File: config.mk
export PLATFORM = asap7
export DESIGN_NAME = mem_access_unit
export DESIGN_NICKNAME = d
export VERILOG_FILES = /design/src/rtl/mem_access_unit.sv
export SDC_FILE = /design/constraint.sdc
export NUM_CORES = 1
export LEC_CHECK = 0
export BUFFER_PORTS_ARGS = -buffer_cell BUFx2_ASAP7_75t_R
export CORE_ASPECT_RATIO = 1.4
export CORE_MARGIN = 1
export CORE_UTILIZATION = 45
export CORNER = TC
export CTS_CLUSTER_SIZE = 40
export DETAILED_ROUTE_END_ITERATION = 10
export PLACE_DENSITY = 0.78
export SYNTH_ARGS = -nofsm -noshare
export SYNTH_HDL_FRONTEND = slang
export SYNTH_SLANG_ARGS = --single-unit
File: constraint.sdc
# times in ps, capacitances in fF
create_clock -name clk -period 320 [get_ports clk]
set_clock_uncertainty 20 [all_clocks]
set_input_delay 64 -clock clk [delete_from_list [all_inputs] [get_ports clk]]
set_output_delay 64 -clock clk [all_outputs]
set_load 2 [all_outputs]
File: src/rtl/mem_access_unit.sv
`default_nettype none
// ============================================================================
// Module      : mem_access_unit
// Description : Load/store stage in front of a word-only data memory with a
//               registered read port. Accepts LDR/LDRB/STR/STRB requests over
//               valid/ready, converts byte addresses to word indices, performs
//               read-modify-write for byte stores and returns a one-cycle
//               response pulse (load data or fault) to writeback.
// Revision    : 1.0 - initial release
// ============================================================================
module mem_access_unit #(
    parameter int WORD_ADDR_BITS = 8
) (
    input  logic        clk,
    input  logic        reset,
    // request from execute
    input  logic        req_valid,
    output logic        req_ready,
    input  logic        req_load,
    input  logic        req_byte,
    input  logic [31:0] req_addr,
    input  logic [31:0] req_wdata,
    input  logic [3:0]  req_rd,
    // response to writeback
    output logic        resp_valid,
    output logic [31:0] resp_data,
    output logic [3:0]  resp_rd,
    output logic        resp_fault,
    // data memory port
    output logic [31:0] mem_addr,
    output logic [31:0] mem_wdata,
    output logic        mem_en,
    output logic        mem_read_not_write,
    input  logic [31:0] mem_rdata
);

    localparam logic [2:0] c_ST_IDLE    = 3'd0;
    localparam logic [2:0] c_ST_RD      = 3'd1;
    localparam logic [2:0] c_ST_CAP     = 3'd2;
    localparam logic [2:0] c_ST_RMW_RD  = 3'd3;
    localparam logic [2:0] c_ST_RMW_CAP = 3'd4;
    localparam logic [2:0] c_ST_WR      = 3'd5;
    localparam logic [2:0] c_ST_RESP    = 3'd6;

    // FSM state
    logic [2:0]  r_state;
    logic [2:0]  w_nextState;
    logic [2:0]  w_firstState;

    // request decode
    logic        w_accept;
    logic        w_rangeFault;
    logic        w_alignFault;
    logic        w_fault;
    logic [31:0] w_reqWordAddr;

    // registered request fields needed after the accept edge
    logic        r_isByte;
    logic [1:0]  r_lane;
    logic [3:0]  r_rd;
    logic [7:0]  r_wbyte;

    // lane handling on the memory read data
    logic [4:0]  w_laneShift;
    logic [7:0]  w_laneByte;
    logic [31:0] w_loadResult;
    logic [31:0] w_merged;

    // next values of the registered outputs
    logic        w_memEnNxt;
    logic        w_memRnwNxt;
    logic        w_respValidNxt;
    logic [31:0] w_respDataNxt;
    logic [3:0]  w_respRdNxt;
    logic        w_respFaultNxt;
    logic [31:0] w_memAddrNxt;
    logic [31:0] w_memWdataNxt;

    // registered outputs
    logic        r_respValid;
    logic [31:0] r_respData;
    logic [3:0]  r_respRd;
    logic        r_respFault;
    logic [31:0] r_memAddr;
    logic [31:0] r_memWdata;
    logic        r_memEn;
    logic        r_memRnw;

    // A new request can be taken when idle or while the previous response is
    // on the bus; this gives back-to-back throughput without a bubble.
    assign req_ready = ((r_state == c_ST_IDLE) || (r_state == c_ST_RESP)) && !reset;
    assign w_accept  = req_valid && req_ready;

    // Address checks: anything above the memory size is out of range, and
    // word accesses must be word aligned. Byte accesses cannot misalign.
    assign w_rangeFault  = (req_addr[31:WORD_ADDR_BITS+2] != '0);
    assign w_alignFault  = !req_byte && (req_addr[1:0] != 2'b00);
    assign w_fault       = w_rangeFault || w_alignFault;
    assign w_reqWordAddr = {{(32-WORD_ADDR_BITS){1'b0}}, req_addr[WORD_ADDR_BITS+1:2]};

    // Little-endian lane select and merge on the word returned by memory.
    assign w_laneShift = {r_lane, 3'b000};

    // Extract the addressed lane and build the read-modify-write word
    always_comb begin
        w_laneByte              = mem_rdata[w_laneShift +: 8];
        w_loadResult            = r_isByte ? {24'h000000, w_laneByte} : mem_rdata;
        w_merged                = mem_rdata;
        w_merged[w_laneShift +: 8] = r_wbyte;
    end

    // First state of a newly accepted request
    always_comb begin
        if (w_fault) begin
            w_firstState = c_ST_RESP;
        end else if (req_load) begin
            w_firstState = c_ST_RD;
        end else if (req_byte) begin
            w_firstState = c_ST_RMW_RD;
        end else begin
            w_firstState = c_ST_WR;
        end
    end

    // State register
    always_ff @(posedge clk) begin
        if (reset) begin
            r_state <= c_ST_IDLE;
        end else begin
            r_state <= w_nextState;
        end
    end

    // Next-state logic
    always_comb begin
        w_nextState = r_state;
        case (r_state)
            c_ST_IDLE, c_ST_RESP: w_nextState = w_accept ? w_firstState : c_ST_IDLE;
            c_ST_RD:              w_nextState = c_ST_CAP;
            c_ST_CAP:             w_nextState = c_ST_RESP;
            c_ST_RMW_RD:          w_nextState = c_ST_RMW_CAP;
            c_ST_RMW_CAP:         w_nextState = c_ST_WR;
            c_ST_WR:              w_nextState = c_ST_RESP;
            default:              w_nextState = c_ST_IDLE;
        endcase
    end

    // Output decode: outputs are registered, so derive them from the next state
    always_comb begin
        w_memEnNxt     = (w_nextState == c_ST_RD) || (w_nextState == c_ST_RMW_RD) ||
                         (w_nextState == c_ST_WR);
        w_memRnwNxt    = (w_nextState != c_ST_WR);
        w_respValidNxt = (w_nextState == c_ST_RESP);
        w_respDataNxt  = 32'h0000_0000;
        w_respRdNxt    = 4'h0;
        w_respFaultNxt = 1'b0;
        w_memAddrNxt   = r_memAddr;
        w_memWdataNxt  = r_memWdata;

        if (w_nextState == c_ST_RESP) begin
            if (w_accept) begin
                // only a faulting request goes straight from accept to RESP
                w_respRdNxt    = req_rd;
                w_respFaultNxt = 1'b1;
            end else begin
                w_respRdNxt    = r_rd;
                w_respDataNxt  = (r_state == c_ST_CAP) ? w_loadResult : 32'h0000_0000;
            end
        end

        // a faulting request leaves the memory address untouched
        if (w_accept && !w_fault) begin
            w_memAddrNxt = w_reqWordAddr;
        end

        if (w_accept && (w_nextState == c_ST_WR)) begin
            w_memWdataNxt = req_wdata;
        end else if (r_state == c_ST_RMW_CAP) begin
            w_memWdataNxt = w_merged;
        end
    end

    // Output and request-field registers
    always_ff @(posedge clk) begin
        if (reset) begin
            r_respValid <= 1'b0;
            r_respData  <= 32'h0000_0000;
            r_respRd    <= 4'h0;
            r_respFault <= 1'b0;
            r_memAddr   <= 32'h0000_0000;
            r_memWdata  <= 32'h0000_0000;
            r_memEn     <= 1'b0;
            r_memRnw    <= 1'b0;
            r_isByte    <= 1'b0;
            r_lane      <= 2'b00;
            r_rd        <= 4'h0;
            r_wbyte     <= 8'h00;
        end else begin
            r_respValid <= w_respValidNxt;
            r_respData  <= w_respDataNxt;
            r_respRd    <= w_respRdNxt;
            r_respFault <= w_respFaultNxt;
            r_memAddr   <= w_memAddrNxt;
            r_memWdata  <= w_memWdataNxt;
            r_memEn     <= w_memEnNxt;
            r_memRnw    <= w_memRnwNxt;
            if (w_accept) begin
                r_isByte <= req_byte;
                r_lane   <= req_addr[1:0];
                r_rd     <= req_rd;
                r_wbyte  <= req_wdata[7:0];
            end
        end
    end

    assign resp_valid         = r_respValid;
    assign resp_data          = r_respData;
    assign resp_rd            = r_respRd;
    assign resp_fault         = r_respFault;
    assign mem_addr           = r_memAddr;
    assign mem_wdata          = r_memWdata;
    assign mem_en             = r_memEn;
    assign mem_read_not_write = r_memRnw;

endmodule
`default_nettype wire
==> results of run 1 <==
==> flip-flops by register name (all words and copies together) (netlist names) <==
| signal | count |
|---|---|
| mem_addr | 8 |
| mem_wdata | 32 |
| resp_fault | 1 |
| r_rd | 4 |
| resp_rd | 4 |
| r_state | 3 |
| r_isByte | 1 |
| resp_valid | 1 |
| resp_data | 32 |
| mem_read_not_write | 1 |
| r_lane | 2 |
| r_wbyte | 8 |
==> cells in the final DEF, fill, tap and decap left out <==
cell type and count:
AND2x2 27, AND3x1 27, AND4x1 1, AO211x2 1, AO21x1 18, AO22x1 16
AO31x2 1, AO32x1 31, AOI211x1 1, AOI21x1 5, BUFx2 210, BUFx24 1
BUFx3 30, BUFx4 9, BUFx4f 1, BUFx6f 5, DFFHQNx1 97, INVx1 133
INVx3 2, INVx5 2, INVx6 2, NAND2x1 19, NAND2x2 1, NOR2x1 15
NOR3x1 1, OA211x2 48, OA21x2 4, OAI21x1 2, OAI22x1 1, OR2x2 33
OR3x1 28, OR4x1 7, OR5x1 1, TIELOx1 24, XNOR2x2 1, XOR2x2 1
==> Yosys cell counts, types with 5 or more instances <==
master / number / area share
OR3x1: 28 / 0.036
AO32x1: 31 / 0.053
NAND2x1: 20 / 0.026
INVx1: 133 / 0.085
AND2x2: 27 / 0.035
BUFx2: 54 / 0.058
NOR2x1: 15 / 0.019
OR4x1: 7 / 0.010
BUFx3: 5 / 0.0064
OA211x2: 48 / 0.082
AO22x1: 16 / 0.031
DFFHQNx1: 97 / 0.42
OR2x2: 33 / 0.042
AO21x1: 18 / 0.023
AND3x1: 27 / 0.035
AOI21x1: 5 / 0.0086
==> routing by layer <==
metal  GRT usage  vias to the layer above  wire length (microns)
M7             0                        -                      0
M6             0                        0                      0
M5        0.0554                        0                    128
M4        0.0412                      122                    219
M3         0.205                      436                    850
M2         0.181                     2860                    528
M1             -                     2301                      -
==> worst min-delay path by stage <==
stage	from	endpoint	cells after the start
2_1_floorplan	r_wbyte[0]$_SDFFE_PP0P_	r_wbyte[0]$_SDFFE_PP0P_	1
3_3_place_gp	mem_wdata[30]$_SDFFE_PP0P_	mem_wdata[30]$_SDFFE_PP0P_	2
3_5_place_dp	mem_wdata[23]$_SDFFE_PP0P_	mem_wdata[23]$_SDFFE_PP0P_	2
4_1_cts	req_addr[2]	mem_addr[0]$_SDFFE_PP0P_	2
5_1_grt	req_addr[5]	mem_addr[3]$_SDFFE_PP0P_	2
6_report	req_addr[2]	mem_addr[0]$_SDFFE_PP0P_	2
==> stage by stage <==
step / area [sq um] / setup slack (ps) / hold slack (ps)
finish: 88.5 / 3.90 / 5.31
global route: 88.5 / -3.85 / 0.949
CTS: 88.0 / 0.301 / 3.95
detailed placement: 84.0 / -7.74 / 44.0
global placement: 84.0 / -2.64 / 43.5
floorplan: 69.5 / -7.06 / 39.3
==> final cells by class <==
class                      instances  share of cell area
multi-input combinational        290               0.333
sequential                        97               0.320
timing repair buffer             246               0.212
inverter                         133              0.0658
tap                              106              0.0349
clock buffer                      10              0.0153
tie                               24              0.0119
clock inverter                     6             0.00659
==> power groups by stage <==
stage	combinational, mW	sequential (mW)	clock [mW]
4_1_cts	0.476	0.487	0.225
6_report	0.489	0.487	0.224
3_3_place_gp	0.461	0.504	0
5_1_grt	0.510	0.490	0.235
2_1_floorplan	0.361	0.499	0
3_5_place_dp	0.466	0.504	0
==> repair_timing <==
| item | 4_1_cts | 5_1_grt |
|---|---|---|
| endpoints found under the hold margin | 26 | 0 |
| gates cloned | 0 | 1 |
| setup buffers | 1 | 3 |
| endpoints found under the setup margin | 1 | 36 |
| hold buffers | 26 | 0 |
| gates resized for setup | 1 | 6 |
| pin swaps | 0 | 5 |
==> cells by family (layout without fill, tap and decap cells) <==
family | count (synthesis) | in the layout | share of synthesized area
buf+inv | 193 | 395 | 0.152
simple gates | 160 | 160 | 0.209
compound gates | 128 | 128 | 0.219
flops | 97 | 97 | 0.415
xor+xnor | 2 | 2 | 0.00471
other cells | 1 | 24 | 0.000642
==> flow_metrics.env, run 1 <==
export IMPL_routed_via_density=6.27
export IMPL_drt_pre_antenna_iters=4
export IMPL_hp_class="input pin to flip-flop"
export IMPL_internal_power_uw=790
export IMPL_critical_path_buf_inv_count=1
export IMPL_cp_slowest_cell="DFFHQNx1"
export IMPL_grt_start_max_net_pins=43
export IMPL_synth_cell_type_count=29
export IMPL_min_period_over_period=0.988
export IMPL_path_clk_slew_ps=30
export IMPL_fmax_ghz=3.16
export IMPL_h_tree_depth=3
export IMPL_dieArea_sq_um=205
export IMPL_wl_per_cell_microns=1.89
export IMPL_syn_to_final_growth_pct=29.9
export IMPL_finalSetupTns_ps=0
export IMPL_postRouteWirelength_mm=1.73
export IMPL_power_switching_uw=410
export IMPL_port_buffers=185
export IMPL_finalSetupViolCount=0
export IMPL_drive_gt1_frac=0.470
export IMPL_cp_num_cells=6
export IMPL_rsz0062_at_grt="yes"
export IMPL_seqCellArea_sq_um=28.3
export IMPL_p_per_area_nw_per_um2=13600
export IMPL_hold_viol=0
export IMPL_cts_buffer_depth=2
export IMPL_required_ps=362
export IMPL_path_cells="XOR2x2, OR4x1, OR4x1, OA211x2, BUFx6f, AO32x1"
export IMPL_worstPathArrival_ps=358
export IMPL_reg2reg_depth=6
export IMPL_fin_total_pwr_mw=1.20
export IMPL_clock_latency_ps=66
export IMPL_root_buffer="BUFx4"
export IMPL_io_pins=210
export IMPL_syn_area_sq_um=68.1
export IMPL_start_util=0.459
export IMPL_cts_made_buffers=9
export IMPL_cpPeakStageDelay_ps=60
export IMPL_p_leak_nw=80.5
export IMPL_cp_endpoint="mem_wdata[17]$_SDFFE_PP0P_"
export IMPL_cts_sinks=97
export IMPL_ys_seq_area_frac=0.415
export IMPL_peakVddDrop_mv=6.43
export IMPL_grt_pass1_vias=5438
export IMPL_p_clk_frac=0.187
export IMPL_cpMostUsedCell="OR4x1"
export IMPL_multi_input_area_sq_um=29.5
export IMPL_drtAntennaViolNets=0
export IMPL_globalplace_congestion=0.601
export IMPL_nNetsFinal=906
export IMPL_netSwitchingFraction=0.342
export IMPL_dieHeight_microns=16.6
export IMPL_max_slew_margin_rel=0.659
export IMPL_antenna_cells=0
export IMPL_status="complete, no violations"
export IMPL_end_kind="flip-flop"
export IMPL_drt_iter0_drc=143
export IMPL_critPathMaxFanout=11
export IMPL_nFillCells=771
export IMPL_ys_flop_type="DFFHQNx1"
export IMPL_rr_endpoint="mem_wdata[17]$_SDFFE_PP0P_"
export IMPL_cp_start_kind="flip-flop"
export IMPL_worst_pin_slew_ps=109
export IMPL_vias=5719
export IMPL_synth_warnings=1
export IMPL_fp_dieW_microns=12.4
export IMPL_cpLargestDelayFamily="simple AND/OR/NAND/NOR gates"
export IMPL_drc=0
export IMPL_grt_ovfl_total=0
export IMPL_maxCapViolCount=0
export IMPL_startpoint="r_state[1]$_SDFF_PP0_"
export IMPL_cts_tree="built"
export IMPL_grtUsageTotal=0.0987
export IMPL_final_cells=912
export IMPL_slew_violations=0
export IMPL_syn_inst=581
export IMPL_finalCriticalPeriod_ps=316
export IMPL_p_seq_frac=0.406
export IMPL_async_reset_ff_frac=0
export IMPL_power_frac_comb=0.407
export IMPL_r2r_start="r_state[1]$_SDFF_PP0_"
export IMPL_place_inst=865
export IMPL_final_core_util=0.596
export IMPL_synth_seq_cells=97
export IMPL_rrSetupSlack_ps=4
export IMPL_grt_pass1_wl_mm=2.59
export IMPL_crit_type="flip-flop to flip-flop"
export IMPL_row_count=53
export IMPL_core_region_area_sq_um=148
export IMPL_dp_hpwl_mm=1.38
export IMPL_syn_avg_cell_area_sq_um=0.117
No activity file was read; power rests on OpenSTA's default activity.
==> inputs of run 2 (changes only) <==
- CORE_UTILIZATION: 45 -> 50
- CTS_CLUSTER_DIAMETER: default -> 15
- PLACE_DENSITY: 0.78 -> default
- PLACE_DENSITY_LB_ADDON: default -> 0.1
- clock period: 320 -> 350 ps (I/O delays scaled with it)
==> flow_metrics.env, run 2 (synthesized netlist as in run 1, its figures left out) <==
export IMPL_maxCapViolCount=0
export IMPL_internal_power_uw=766
export IMPL_drc=0
export IMPL_nNetsFinal=875
export IMPL_power_switching_uw=356
export IMPL_hold_viol=0
export IMPL_grtUsageTotal=0.103
export IMPL_slew_violations=0
export IMPL_finalSetupTns_ps=0
export IMPL_finalSetupViolCount=0
export IMPL_final_cells=875
export IMPL_io_pins=210
export IMPL_p_per_area_nw_per_um2=13000
export IMPL_dieHeight_microns=15.8
export IMPL_post_cts_setup_buffers=0
export IMPL_hp_start="mem_rdata[12]"
export IMPL_drt_pre_antenna_iters=4
export IMPL_cts_made_buffers=9
export IMPL_netSwitchingFraction=0.317
export IMPL_pre_cts_slack_ps=5.98
export IMPL_rr_endpoint="mem_wdata[18]$_SDFFE_PP0P_"
export IMPL_critPathMaxFanout=22
export IMPL_status="complete, no violations"
export IMPL_port_buffers=185
export IMPL_worst_pin_slew_ps=139
export IMPL_vias=5459
export IMPL_drive_gt1_frac=0.448
export IMPL_crit_type="flip-flop to flip-flop"
export IMPL_path_cells="XOR2x2, OR4x1, OR4x1, OA211x2, BUFx6f, AO32x1"
export IMPL_clock_latency_ps=65
export IMPL_grt_pass1_vias=5334
export IMPL_cpLargestDelayFamily="simple AND/OR/NAND/NOR gates"
export IMPL_final_area_sq_um=86.3
export IMPL_postRouteWirelength_mm=1.61
export IMPL_wl_per_cell_microns=1.84
export IMPL_grt_util_m3=0.219
export IMPL_end_kind="flip-flop"
export IMPL_required_ps=391
export IMPL_cts_sinks=97
export IMPL_fmax_ghz=2.94
export IMPL_row_count=50
export IMPL_grt_pass1_wl_mm=2.45
export IMPL_peakVddDrop_mv=6.65
export IMPL_p_seq_frac=0.398
export IMPL_hold_path_endpoint="resp_data[12]$_SDFF_PP0_"
export IMPL_critical_path_buf_inv_count=1
export IMPL_drtAntennaViolNets=0
export IMPL_h_tree_depth=3
export IMPL_antenna_cells=0
export IMPL_core_region_area_sq_um=133
export IMPL_mostFrequentLayoutCells="199 x BUFx2, 133 x INVx1, 97 x DFFHQNx1, 48 x OA211x2, 33 x OR2x2"
export IMPL_r2r_start="r_state[1]$_SDFF_PP0_"
export IMPL_hp_class="input pin to flip-flop"
export IMPL_grt_start_max_net_pins=36
export IMPL_grt_ovfl_total=0
export IMPL_rsz0062_at_grt="no"
export IMPL_cp_start_kind="flip-flop"
export IMPL_place_inst=847
export IMPL_globalplace_congestion=0.581
export IMPL_drt_iter0_drc=132
export IMPL_min_period_over_period=0.973
export IMPL_power_frac_comb=0.377
export IMPL_dp_hpwl_mm=1.32
export IMPL_cts_tree="built"
export IMPL_p_leak_nw=78.0
export IMPL_syn_to_final_growth_pct=26.7
export IMPL_root_buffer="BUFx4"
export IMPL_whs_ps=1.03
export IMPL_holdPathStages=2
export IMPL_m4_usage=0.0518
export IMPL_grtUsagem2=0.191
export IMPL_worstPathArrival_ps=382
export IMPL_finalCriticalPeriod_ps=341
export IMPL_layout_commonest_cell="BUFx2"
export IMPL_start_util=0.513
export IMPL_cpMostUsedCell="OR4x1"
export IMPL_max_slew_margin_rel=0.566
export IMPL_p_clk_frac=0.225
export IMPL_fp_dieW_microns=11.9
export IMPL_path_clk_slew_ps=28
export IMPL_dieArea_sq_um=188
export IMPL_cp_slowest_cell="DFFHQNx1"
export IMPL_fin_ws_ps=9.42
export IMPL_grt_busiest_layer="M3"
export IMPL_cpPeakStageDelay_ps=69
export IMPL_reg2reg_depth=6
export IMPL_cts_buffer_depth=2
export IMPL_routed_via_density=6.24
export IMPL_rrSetupSlack_ps=9
export IMPL_dpl_instance_area_sq_um=82.9
==> run 2: layer usage <==
metal	vias up	share of wire	wire, microns
M1	2239	-	-
M2	2712	0.32	514
M3	388	0.50	797
M4	120	0.12	198
M5	0	0.062	99
M6	0	0	0
M7	-	0	0
==> run 2: worst max path at each step <==
stage	start	to	slack, ps	cells after the start
2_1_floorplan	reset	mem_addr[6]$_SDFFE_PP0P_	1	8
3_3_place_gp	req_addr[27]	mem_wdata[14]$_SDFFE_PP0P_	8	7
3_5_place_dp	req_addr[27]	mem_wdata[14]$_SDFFE_PP0P_	6	7
4_1_cts	r_state[1]$_SDFF_PP0_	mem_wdata[18]$_SDFFE_PP0P_	13	6
5_1_grt	r_state[1]$_SDFF_PP0_	mem_wdata[18]$_SDFFE_PP0P_	2	6
6_report	r_state[1]$_SDFF_PP0_	mem_wdata[18]$_SDFFE_PP0P_	9	6
==> run 2: through the flow <==
step / util / total power [mW]
floorplan: - / 0.784
global placement: 0.625 / 0.878
detailed placement: 0.625 / 0.882
CTS: 0.644 / 1.12
global route: 0.650 / 1.16
finish: 0.650 / 1.12
==> run 2: worst reg2reg max path, delay by kind of cell, from the launching register on <==
kind | cells | stage delay [ps]
AOI/OAI and AO/OA | 2 | 83
xor gates and xnor gates | 1 | 33
buffers and inverters | 1 | 26
DFF | 1 | 69
and+or+nand+nor | 2 | 106
==> run 2: area by class of cell <==
cell class	count	area (sq um)
Clock buffer	15	2.49
Tie cell	24	1.05
Multi-Input combinational cell	290	29.4
Inverter	133	5.82
Clock inverter	1	0.0729
Fill cell	791	46.4
Tap cell	100	2.92
Timing Repair Buffer	215	16.2
Sequential cell	97	28.3
==> run 2: power by group through the flow <==
stage,Clock (mW),Sequential (mW),Combinational (mW)
global route,0.263,0.449,0.445
CTS,0.254,0.446,0.422
finish,0.253,0.446,0.423
detailed placement,0,0.462,0.420
global placement,0,0.461,0.417
floorplan,0,0.456,0.328
==> run 2: what timing repair did <==
action,in CTS,in global routing
gates resized for setup,0,0
hold buffers,0,12
hold endpoints to repair,0,12
